==> config.mk <==
export PLATFORM = ihp-sg13g2
export DESIGN_NAME = partial_mixer
export DESIGN_NICKNAME = d
export VERILOG_FILES = /design/src/rtl/synth_pkg.sv /design/src/rtl/sample_tick_gen.sv /design/src/rtl/partial_mixer.sv
export SDC_FILE = /design/constraint.sdc
export NUM_CORES = 1
export LEC_CHECK = 0
export BUFFER_PORTS_ARGS = -buffer_cell sg13g2_buf_2
export CORE_MARGIN = 20
export CORE_UTILIZATION = 60
export DETAILED_ROUTE_END_ITERATION = 8
export GPL_TIMING_DRIVEN = 0
export PLACE_DENSITY = 0.74
export SLEW_MARGIN = 10
export SYNTH_ARGS = -nofsm -noshare
export SYNTH_HDL_FRONTEND = slang
export SYNTH_HIERARCHICAL = 1
export SYNTH_SLANG_ARGS = --single-unit
==> constraint.sdc <==
create_clock -name clk -period 7.7 [get_ports clk]
set_input_delay 0.385 -clock clk [delete_from_list [all_inputs] [get_ports clk]]
set_output_delay 0.385 -clock clk [all_outputs]
set_load 0.02 [all_outputs]
==> src/rtl/synth_pkg.sv <==
// Shared types and helpers for the audio synthesis datapath.
package synth_pkg;

  typedef logic signed [15:0] sample_t;
  typedef logic        [7:0]  amp_t;

  typedef enum logic [1:0] {
    ST_IDLE,
    ST_REQ,
    ST_WAIT,
    ST_FINISH
  } mixer_state_t;

  localparam int SAMPLE_MAX = 32767;
  localparam int SAMPLE_MIN = -32768;

  localparam int unsigned SAMPLE_W = 16;
  localparam int unsigned AMP_W    = 8;
  localparam int unsigned PROD_W   = SAMPLE_W + AMP_W + 1;
  localparam int unsigned SAT_IN_W = 48;

  // Clamp a wide signed value into the 16-bit sample range.
  function automatic sample_t sat16(input logic signed [SAT_IN_W-1:0] v);
    sample_t r;
    if (v > SAT_IN_W'(SAMPLE_MAX)) begin
      r = 16'(SAMPLE_MAX);
    end else if (v < SAT_IN_W'(SAMPLE_MIN)) begin
      r = 16'(SAMPLE_MIN);
    end else begin
      r = v[SAMPLE_W-1:0];
    end
    return r;
  endfunction

endpackage

==> src/rtl/sample_tick_gen.sv <==
// Free-running divider producing a one-cycle tick every CLK_DIV clocks.
module sample_tick_gen #(
  parameter int unsigned CLK_DIV = 2268
) (
  input  logic clk,
  input  logic rst,
  output logic tick
);

  localparam int unsigned CNT_W = (CLK_DIV > 1) ? $clog2(CLK_DIV) : 1;
  localparam logic [CNT_W-1:0] LAST = CNT_W'(CLK_DIV - 1);

  logic [CNT_W-1:0] cnt_q, cnt_d;
  logic             tick_q, tick_d;

  // Tick is registered against the count it will accompany.
  always_comb begin
    cnt_d  = (cnt_q == LAST) ? '0 : cnt_q + CNT_W'(1);
    tick_d = (cnt_d == LAST);
  end

  always_ff @(posedge clk) begin
    if (rst) begin
      cnt_q  <= '0;
      tick_q <= 1'b0;
    end else begin
      cnt_q  <= cnt_d;
      tick_q <= tick_d;
    end
  end

  assign tick = tick_q;

endmodule

==> src/rtl/partial_mixer.sv <==
// Polls a shared sine source once per partial each sample period, scales by a
// per-partial amplitude, accumulates and emits a saturated 16-bit mix.
module partial_mixer
  import synth_pkg::*;
#(
  parameter int unsigned NUM_PARTIALS = 8,
  parameter int unsigned CLK_DIV      = 2268,
  parameter int unsigned OUT_SHIFT    = 8,
  parameter int unsigned TIMEOUT      = 64
) (
  input  logic                            clk,
  input  logic                            rst,
  input  logic                            amp_wr_en,
  input  logic [$clog2(NUM_PARTIALS)-1:0] amp_wr_idx,
  input  logic [7:0]                      amp_wr_data,
  output logic                            sin_req,
  output logic [$clog2(NUM_PARTIALS)-1:0] sin_idx,
  input  logic signed [15:0]              sin_sample,
  input  logic                            sin_valid,
  output logic signed [15:0]              current_sample,
  output logic                            sample_valid,
  output logic                            busy,
  output logic                            err_overrun,
  output logic                            err_timeout
);

  localparam int unsigned IDX_W = $clog2(NUM_PARTIALS);
  localparam int unsigned ACC_W = PROD_W + IDX_W;
  localparam int unsigned TO_W  = $clog2(TIMEOUT + 1);
  localparam logic [IDX_W-1:0] LAST_IDX = IDX_W'(NUM_PARTIALS - 1);
  localparam logic [TO_W-1:0]  TO_LAST  = TO_W'(TIMEOUT - 1);

  logic tick;

  sample_tick_gen #(
    .CLK_DIV (CLK_DIV)
  ) u_tick (
    .clk  (clk),
    .rst  (rst),
    .tick (tick)
  );

  mixer_state_t              state_q, state_d;
  logic        [IDX_W-1:0]   idx_q, idx_d;
  logic        [TO_W-1:0]    to_cnt_q, to_cnt_d;
  logic signed [ACC_W-1:0]   acc_q, acc_d;
  amp_t                      amp_q [NUM_PARTIALS];
  amp_t                      amp_d [NUM_PARTIALS];
  sample_t                   cur_q, cur_d;
  logic                      sin_req_q, sin_req_d;
  logic                      sv_q, sv_d;
  logic                      busy_q, busy_d;
  logic                      ovr_q, ovr_d;
  logic                      tmo_q, tmo_d;

  logic signed [PROD_W-1:0]  prod;
  logic signed [ACC_W-1:0]   acc_sh;
  logic                      step;

  // Next-state, accumulation and registered-output computation.
  always_comb begin
    state_d  = state_q;
    idx_d    = idx_q;
    to_cnt_d = to_cnt_q;
    acc_d    = acc_q;
    cur_d    = cur_q;
    tmo_d    = tmo_q;
    ovr_d    = ovr_q | (tick & (state_q != ST_IDLE));
    step     = 1'b0;
    amp_d    = amp_q;
    if (amp_wr_en) begin
      amp_d[amp_wr_idx] = amp_wr_data;
    end

    prod = PROD_W'(sin_sample) * PROD_W'($signed({1'b0, amp_q[idx_q]}));

    unique case (state_q)
      ST_IDLE: begin
        if (tick) begin
          acc_d   = '0;
          idx_d   = '0;
          state_d = ST_REQ;
        end
      end
      ST_REQ: begin
        to_cnt_d = '0;
        state_d  = ST_WAIT;
      end
      ST_WAIT: begin
        if (sin_valid) begin
          acc_d = acc_q + ACC_W'(prod);
          step  = 1'b1;
        end else if (to_cnt_q == TO_LAST) begin
          tmo_d = 1'b1;
          step  = 1'b1;
        end else begin
          to_cnt_d = to_cnt_q + TO_W'(1);
        end
      end
      ST_FINISH: begin
        state_d = ST_IDLE;
      end
      default: begin
        state_d = ST_IDLE;
      end
    endcase

    // Either outcome of a partial advances to the next one or closes the frame.
    if (step) begin
      if (idx_q == LAST_IDX) begin
        state_d = ST_FINISH;
      end else begin
        idx_d   = idx_q + IDX_W'(1);
        state_d = ST_REQ;
      end
    end

    acc_sh = acc_d >>> OUT_SHIFT;
    if (state_d == ST_FINISH) begin
      cur_d = sat16(SAT_IN_W'(acc_sh));
    end

    sin_req_d = (state_d == ST_REQ);
    sv_d      = (state_d == ST_FINISH);
    busy_d    = (state_d != ST_IDLE);
  end

  always_ff @(posedge clk) begin
    if (rst) begin
      state_q   <= ST_IDLE;
      idx_q     <= '0;
      to_cnt_q  <= '0;
      acc_q     <= '0;
      amp_q     <= '{default: '0};
      cur_q     <= '0;
      sin_req_q <= 1'b0;
      sv_q      <= 1'b0;
      busy_q    <= 1'b0;
      ovr_q     <= 1'b0;
      tmo_q     <= 1'b0;
    end else begin
      state_q   <= state_d;
      idx_q     <= idx_d;
      to_cnt_q  <= to_cnt_d;
      acc_q     <= acc_d;
      amp_q     <= amp_d;
      cur_q     <= cur_d;
      sin_req_q <= sin_req_d;
      sv_q      <= sv_d;
      busy_q    <= busy_d;
      ovr_q     <= ovr_d;
      tmo_q     <= tmo_d;
    end
  end

  assign sin_req        = sin_req_q;
  assign sin_idx        = idx_q;
  assign current_sample = cur_q;
  assign sample_valid   = sv_q;
  assign busy           = busy_q;
  assign err_overrun    = ovr_q;
  assign err_timeout    = tmo_q;

endmodule

==> run_results.csv, run 1 <==
group,metric,value,unit
sta,rsz0062_at_grt,"false",
route,drt_iter0_drc,1567,
critical_path,critPathMaxStageDelay,270,ps
cts,cts.clk_slew.worst_paths,30,ps
floorplan,taps,0,
grt,grt_max_degree,17,
layout,fillCellCount,2673,
placed_design,dpl_cell_area,33000,um^2
cts,cts-htree-levels,5,
cts,root_buffer,"buf_8",
layout,num_antenna_cells,0,
critical_path,critPathArrivalTime,7420,ps
cts,clk_path_buf_depth,3,
layout,design_area,34600,um^2
synthesis,yosys-top-cells-area,"dfrbpq_1 (22%), nand2_1 (7.9%), o21ai_1 (6.5%), xnor2_1 (6.5%), a21oi_1 (5.8%)",
critical_path,worstSetupStartpointType,"flop",
synthesis,yosysWarningCount,4,
synthesis,synth.avg_cell_area,12.2,um^2
sta,slew_viol_final,0,
synthesis,synthMostInstantiatedCell,"nand2_1",
min_path,hold_class,"in -> reg",
power_and_ir_drop,p_per_area,62.7,nW/um^2
outcome,violations,"fanout limit",
grt,grtUsageTotal,14.5,%
floorplan,start_util,61.1,%
placed_design,post-place-ws,227,ps
critical_path,worstPathMaxFanout,8,
outcome,status,"complete, but fails checks",
route,first_pass_iters,7,
sta,tightest_slew,561,ps
route,via_per_inst,6.73,
synthesis,ys_seq_area_share,21.9,%
sta,max-slew-margin-rel,77.6,%
critical_path,worst-setup-path-type,"reg -> reg",
synthesis,synth_cells,2525,
critical_path,cp_common_cell,"buf_1",
grt,grt_pass1_vias,18000,
cts,insertion_delay,380,ps
route,drc_errors,0,
route,via_count,19300,
floorplan,floorplan.rows,59,
power_and_ir_drop,leakage,1180,nW
layout,regArea,6760,um^2
placed_design,io_buffers,27,
cts,cts_buffers,49,
route,ant_nets,0,
critical_path,worstPathRequired,7910,ps
synthesis,yosysTopAreaCell,"dfrbpq_1",
cts,cts_num_sinks,138,
synthesis,netlist.area_leader.share,21.9,%
layout,multiInputGateArea,20200,um^2
grt,antenna_found_initial,0,
synthesis,synth_commonest_cells,"nand2_1 (338), o21ai_1 (223), buf_1 (207), a21oi_1 (196), nor2_1 (180)",
route,post_drt_wl_per_cell,28.3,um
critical_path,end_kind,"flop",
floorplan,die_w,267,um
sta,drv_fanout,1,
synthesis,ys.flop_type,"dfrbpq_1",
sta,hold_viol,0,
synthesis,ys_ff_latch,138,
floorplan,die_y,267,um
layout,nets,2886,
power_and_ir_drop,power,0.00217,W
layout,layout-drive-gt1-share,8.52,%
synthesis,synth.distinct_cells,44,
synthesis,netlist_area,30900,um^2
sta,setup_viol,0,
floorplan,io_pins,55,
sta,min_period,7210,ps
sta,tns,0,ps
sta,max_freq,0.139,GHz
floorplan,die-area,71200,um^2
floorplan,core_area,50500,um^2
power_and_ir_drop,ir_drop,3.36,mV
placed_design,hpwlAfterDp,65000,um
cts,cts_hold_buf,0,
grt,grt_first_pass_wirelength,123000,um
grt,grt_overflow_total,0,
cts,tritoncts,"built",
layout,area_delta_synth_final,11.9,%
sta,fin_ws,487,ps
critical_path,slowest_stage,"nand4_1",
flow_run,drv_cap,0,
sta,period_share,93.7,%
placed_design,gp_congestion,0.506,
route,drt-total-wl,81100,um
sta,finalClockSkew,28.9,ps
[registers in the layout, summed over array words and instances (netlist names), 2 cells and up]
| register | cells |
|---|---|
| amp_q | 64 |
| acc_q | 28 |
| sin_idx | 3 |
| to_cnt_q | 7 |
| state_q | 2 |
| u_tick/cnt_q | 12 |
| current_sample | 16 |
[path summary, 6_finish.rpt]
| check | from | end | slack, ps | depth (start not counted) |
|---|---|---|---|---|
| max reg2reg | sin_idx[0] | current_sample[14] | 490 | 41 |
| min reg2reg | err_overrun | err_overrun | 290 | 2 |
| min | rst | u_tick/cnt_q[10] | 200 | 2 |
| max | sin_idx[0] | current_sample[14] | 490 | 41 |
[where the power goes]
part           switching, W  total (W)  internal (W)
registers        0.00000382   0.000988      0.000984
logic              0.000167   0.000262     0.0000945
clock network      0.000296   0.000917      0.000620
[routing by layer]
layer	part of all wire, %	track usage [%]	routed length [um]	vias up
Metal1	-	-	-	9286
Metal3	42	22.0	34000	1126
Metal2	46	35.5	37400	8805
Metal5	0.37	0.0335	302	-
Metal4	12	2.31	9490	41
[critical path: cells and delay by family (launching register included)]
family	cells	cell delay, ps
XOR/XNOR	3	660
buffers and inverters	20	3320
AND/OR/NAND/NOR	9	1410
AO/OA/AOI/OAI	9	1420
flip-flops	1	220
[per-stage QoR]
stage	hold WS [ps]	util, %	std cells
after detailed placement	279	65.2	2802
after global routing	174	68.4	2863
final	197	68.4	2863
after floorplan	277	-	2661
after global placement	285	63.6	2688
after CTS	174	68.3	2861
[placed cells by master (no fill, tap or decap), types with 28 or more instances in the layout]
| master | instances |
|---|---|
| xnor2_1 | 138 |
| or3_1 | 29 |
| xor2_1 | 44 |
| o21ai_1 | 223 |
| nand2b_1 | 45 |
| a21o_1 | 70 |
| buf_16 | 29 |
| dfrbpq_1 | 138 |
| buf_1 | 319 |
| buf_2 | 82 |
| a221oi_1 | 58 |
| and3_1 | 28 |
| nand2_1 | 338 |
| mux2_1 | 52 |
| nor3_1 | 57 |
| or2_1 | 28 |
| nand3_1 | 128 |
| nor2b_1 | 56 |
| buf_8 | 62 |
| inv_1 | 85 |
| nor2_1 | 180 |
| nand4_1 | 62 |
| tiehi | 138 |
| and2_1 | 69 |
| a22oi_1 | 73 |
| a21oi_1 | 195 |
[logic make-up after synthesis]
group | after synthesis | share of synthesized area [%]
AO/OA/AOI/OAI | 631 | 21.0
XOR/XNOR | 182 | 8.55
buffers and inverters | 395 | 12.6
flip-flops | 138 | 21.9
multiplexers | 55 | 3.42
other | 2 | 0.0470
AND/OR/NAND/NOR | 1122 | 32.5
[cell type report]
type                            instances  area share [%]
Clock inverter                         10           0.157
Multi-Input combinational cell       1990            58.5
Timing Repair Buffer                  143            3.25
Sequential cell                       138            19.6
Inverter                               76            1.20
Tie cell                              138            2.90
Buffer                                319            10.1
Clock buffer                           49            4.35
[what timing repair did]
item | CTS | global route
endpoints found under the setup margin | 0 | 17
resized for setup | 0 | 3
hold endpoints to repair | 0 | 0
setup buffers | 0 | 2
Power figures use the tool's default switching activity.
==> run 2: changes to the inputs <==
CAP_MARGIN = 25   (was default)
CTS_BUF_LIST = sg13g2_buf_4   (was default)
==> run 2 against run 1 <==
Against the previous run:
- the run still ends with fanout limit unresolved
- sequential share of layout area rose by 0.46 points
- clock-buffer cell count did not move
- hold slack got worse by 16 ps
- die area did not move
- clock power fell by 50%
- global-route usage fell by 0.18 points
- power fell by 21%
- highest routed layer unchanged
==> run_results.csv, run 2 (synthesis results as in run 1) <==
group,metric,value,unit
route,post_drt_wl_per_cell,28.0,um
layout,final_cell_mix,"nand2_1 (338), buf_1 (320), o21ai_1 (223), a21oi_1 (195), nor2_1 (180)",
outcome,violations,"fanout limit",
layout,design_area,33800,um^2
cts,cts_num_sinks,138,
route,via_count,19200,
layout,layout-drive-gt1-share,8.49,%
route,drt_iter0_drc,1533,
outcome,status,"complete, but fails checks",
power_and_ir_drop,switching_share,23.0,%
sta,period_share,92.8,%
layout,fillCellCount,2753,
route,wl_metal3,33900,um
critical_path,critPathArrivalTime,7370,ps
critical_path,r2r-end,"current_sample[14]",
grt,grtUsageTotal,14.4,%
power_and_ir_drop,ir_drop,1.45,mV
cts,cts_hold_buf,0,
sta,finalClockSkew,18.4,ps
route,drt-metal2-wl,36700,um
layout,multiInputGateArea,20200,um^2
critical_path,cp_common_cell,"buf_1",
floorplan,die_w,267,um
sta,slew_viol_final,0,
cts,cts_buffers,49,
layout,regArea,6760,um^2
layout,area_delta_synth_final,9.32,%
cts,root_buffer,"buf_4",
cts,insertion_delay,390,ps
floorplan,die_y,267,um
cts,cts-htree-levels,5,
power_and_ir_drop,clkPwrFrac,26.9,%
sta,drv_fanout,1,
floorplan,die-area,71200,um^2
placed_design,gp_congestion,0.506,
critical_path,slowest_stage,"nand4_1",
placed_design,dpl_cell_area,33000,um^2
critical_path,end_kind,"flop",
route,drc_errors,0,
floorplan,taps,0,
floorplan,floorplan.rows,59,
cts,clk_path_buf_depth,3,
route,via_per_inst,6.69,
layout,regMostFlops,"amp_q",
power_and_ir_drop,p_sw,0.000391,W
grt,grt_pass1_vias,17900,
sta,max_freq,0.140,GHz
power_and_ir_drop,p_per_area,50.4,nW/um^2
sta,tightest_slew,522,ps
route,drt-total-wl,80200,um
sta,hold_viol,0,
sta,tns,0,ps
critical_path,worstPathMaxFanout,8,
critical_path,worst-setup-path-type,"reg -> reg",
critical_path,worstSetupStartpointType,"flop",
floorplan,io_pins,55,
critical_path,critPathMaxStageDelay,260,ps
route,ant_nets,0,
critical_path,r2r-start,"sin_idx[0]",
layout,num_antenna_cells,0,
layout,mostFrequentLayoutCell,"nand2_1",
grt,grt_overflow_total,0,
grt,grt_max_degree,17,
placed_design,post-place-ws,227,ps
sta,fin_ws,555,ps
route,wl_metal4,9280,um
critical_path,cp-startpoint,"sin_idx[0]",
floorplan,core_area,50500,um^2
sta,setup_viol,0,
layout,nets,2886,
layout,largest_reg_flops,64,
layout,fin_util,66.8,%
flow_run,drv_cap,0,
min_path,hold_class,"in -> reg",
grt,antenna_found_initial,0,
sta,rsz0062_at_grt,"false",
route,first_pass_iters,5,
grt,grt_first_pass_wirelength,122000,um
cts,cts.clk_slew.worst_paths,50,ps
critical_path,crit_end,"current_sample[14]",
placed_design,io_buffers,27,
placed_design,hpwlAfterDp,65000,um
cts,tritoncts,"built",
critical_path,regToRegSetupSlack,550,ps
power_and_ir_drop,leakage,1200,nW
power_and_ir_drop,intPower,0.00131,W
sta,max-slew-margin-rel,79.2,%
floorplan,start_util,61.1,%
power_and_ir_drop,seq_power_share,57.8,%
critical_path,rr_worst_depth,42,
sta,min_period,7150,ps
power_and_ir_drop,comb_power_share,15.3,%
critical_path,worstPathRequired,7930,ps
## run 2: stage by stage
| step | total power, W | std cells | hold slack, ps |
|---|---|---|---|
| after global placement | 0.00123 | 2688 | 285 |
| final | 0.00170 | 2863 | 182 |
| after global routing | 0.00176 | 2863 | 143 |
| after floorplan | 0.00118 | 2661 | 277 |
| after CTS | 0.00169 | 2861 | 150 |
| after detailed placement | 0.00125 | 2802 | 279 |
## run 2: repair_timing
item                                    4_1_cts  5_1_grt
setup buffers                                 0        2
endpoints found under the setup margin        0       13
gates resized for setup                       0        2
## run 2: power by group through the flow
stage | Combinational (W) | Sequential, W | Clock, W
finish | 0.000261 | 0.000984 | 0.000459
global route | 0.000283 | 0.000983 | 0.000492
CTS | 0.000252 | 0.000984 | 0.000459
detailed placement | 0.000251 | 0.000996 | 0
global placement | 0.000234 | 0.000996 | 0
floorplan | 0.000186 | 0.000995 | 0
## run 2: layout make-up
cell class	instances	area share [%]
clock buffers	49	2.11
plain buffers	319	10.3
tie cells	138	2.97
repair buffers	143	3.32
flip-flops and latches	138	20.0
inverters	76	1.23
clock inverters	10	0.161
multi-input cells	1990	59.9
## run 2: routing by layer
| metal | part of all wire (%) | vias to the layer above | global-route usage (%) |
|---|---|---|---|
| Metal1 | - | 9282 | - |
| Metal2 | 46 | 8712 | 34.8 |
| Metal3 | 42 | 1122 | 22.0 |
| Metal4 | 12 | 49 | 2.25 |
| Metal5 | 0.49 | - | 0.0335 |
## run 2: worst min path at each step
| stage | depth (start not counted) | endpoint | from |
|---|---|---|---|
| 2_1_floorplan | 2 | amp_q[10] | amp_q[10] |
| 3_3_place_gp | 2 | amp_q[10] | amp_q[10] |
| 3_5_place_dp | 2 | err_overrun | err_overrun |
| 4_1_cts | 2 | u_tick/cnt_q[5] | rst |
| 5_1_grt | 2 | u_tick/cnt_q[5] | rst |
| 6_report | 2 | u_tick/cnt_q[10] | rst |
## run 2: critical path: cells and delay by family, from the launching register on
family	cells	cell delay [ps]
buffers and inverters	20	3440
AND/OR/NAND/NOR	9	1270
AO/OA/AOI/OAI	10	1380
XOR/XNOR	3	660
flip-flops	1	230
==> run 3: changes to the inputs <==
REMOVE_ABC_BUFFERS = 1   (was default)
==> run 3 against run 2 <==
Against the previous run:
- the run still ends with fanout limit unresolved
- design area is 8.3% lower
- clock power increased by 2%
- non-clock buffer count shrank 224
- power down 1.5%
- final cell count shrank 7.8%
- clock-buffer cell count is the same
- die area unchanged
- combinational power shrank 13%
- core utilization decreased by 5.5 points
- wire length decreased by 16%
- fmax up 10%
- sequential share of layout area increased by 1.8 points
- largest cell class unchanged
==> run_results.csv, run 3 (synthesis results as in run 1) <==
group,metric,value,unit
placed_design,io_buffers,54,
outcome,violations,"fanout limit",
sta,period_share,84.1,%
critical_path,worstPathRequired,7930,ps
min_path,hold_class,"in -> reg",
min_path,hold_depth,3,
route,first_pass_iters,4,
sta,max_freq,0.154,GHz
layout,regMostFlops,"amp_q",
layout,layout-drive-gt1-share,5.84,%
cts,clk_path_buf_depth,3,
floorplan,start_util,61.1,%
layout,area_delta_synth_final,0.300,%
route,post_drt_wl_per_cell,25.6,um
cts,cts_setup_buffers,0,
layout,final_cell_mix,"nand2_1 (338), o21ai_1 (223), a21oi_1 (196), buf_1 (184), nor2_1 (180)",
floorplan,die_y,267,um
route,wl_metal4,5760,um
grt,grt_max_degree,17,
route,highest_layer,"Metal5",
cts,insertion_delay,400,ps
layout,nets,2662,
critical_path,critPathArrivalTime,6710,ps
outcome,status,"complete, but fails checks",
floorplan,die_w,267,um
layout,num_antenna_cells,0,
floorplan,die-area,71200,um^2
flow_run,drv_cap,0,
sta,hold_viol,0,
cts,cts-htree-levels,5,
route,via_count,17800,
floorplan,floorplan.rows,59,
layout,largest_reg_flops,64,
cts,cts_resized,0,
sta,finalClockSkew,23.1,ps
cts,cts_buffers,49,
critical_path,end_kind,"flop",
critical_path,cp_common_cell,"buf_1",
grt,antenna_found_initial,0,
sta,tightest_slew,776,ps
sta,slew_viol_final,0,
placed_design,gp_congestion,0.505,
cts,cts_hold_buf,0,
grt,grt_pass1_vias,16500,
cts,cts_num_sinks,138,
sta,setup_viol,0,
floorplan,io_pins,55,
cts,tritoncts,"built",
power_and_ir_drop,p_per_area,54.1,nW/um^2
route,drt_iter0_drc,1161,
sta,tns,0,ps
critical_path,rr_worst_depth,34,
critical_path,critPathMaxStageDelay,420,ps
sta,drv_fanout,1,
route,wl_metal3,29100,um
sta,max-slew-margin-rel,69.0,%
sta,min_period,6470,ps
grt,grt_first_pass_wirelength,107000,um
sta,rsz0062_at_grt,"false",
critical_path,worstPathMaxFanout,8,
power_and_ir_drop,leakage,1310,nW
placed_design,hpwlAfterDp,53700,um
floorplan,taps,0,
route,drc_errors,0,
critical_path,worstSetupStartpointType,"flop",
floorplan,core_area,50500,um^2
route,via_per_inst,6.74,
route,drt-total-wl,67600,um
layout,mostFrequentLayoutCell,"nand2_1",
route,ant_nets,0,
cts,root_buffer,"buf_4",
grt,grt_overflow_total,0,
grt,grtUsageTotal,12.2,%
layout,design_area,31000,um^2
critical_path,slowest_stage,"a221oi_1",
power_and_ir_drop,ir_drop,1.37,mV
critical_path,worst-setup-path-type,"reg -> reg",
cts,cts.clk_slew.worst_paths,50,ps
route,drt-metal2-wl,32700,um
placed_design,dpl_cell_area,30200,um^2
## run 3: critical path: cells and delay by family (launching register included)
family | cells | cell delay, ps
buffers and inverters | 10 | 2110
AO/OA/AOI/OAI | 10 | 1800
multiplexers | 1 | 160
flip-flops | 1 | 170
AND/OR/NAND/NOR | 11 | 1700
XOR/XNOR | 2 | 400
## run 3: path summary, 6_finish.rpt
check	start	endpoint	slack, ps
hold reg to reg	err_timeout	err_timeout	290
setup reg to reg	sin_idx[1]	current_sample[10]	1230
setup / recovery	sin_idx[1]	current_sample[10]	1230
hold / removal	amp_wr_data[5]	amp_q[61]	220
## run 3: per-layer routing
metal | global-route usage, % | up-vias
Metal2 | 30.3 | 8016
Metal1 | - | 8853
Metal3 | 18.5 | 904
Metal4 | 1.25 | 10
Metal5 | 0 | -
## run 3: where the power goes
group	internal (W)	switching, W	total, W
Clock	0.000237	0.000229	0.000467
Combinational	0.0000774	0.000148	0.000226
Sequential	0.000980	0.00000554	0.000985
## run 3: final cells by class
type | instances | area, um^2
clock inverter | 10 | 54.4
timing repair buffer | 238 | 1830
inverter | 76 | 415
multi-input combinational | 1990 | 20200
sequential | 138 | 6760
fill | 2918 | 19500
tie | 138 | 1000
clock buffer | 49 | 711
## run 3: metrics by stage
step | utilization (%) | power (W) | std cells | setup slack (ps) | hold slack (ps)
final | 61.3 | 0.00168 | 2639 | 1230 | 221
after global routing | 61.3 | 0.00175 | 2639 | 589 | 179
after CTS | 61.3 | 0.00168 | 2637 | 1260 | 193
after detailed placement | 59.8 | 0.00122 | 2578 | 1290 | 276
after global placement | 57.2 | 0.00120 | 2396 | 30.9 | 277
after floorplan | - | 0.00114 | 2342 | 1860 | 271
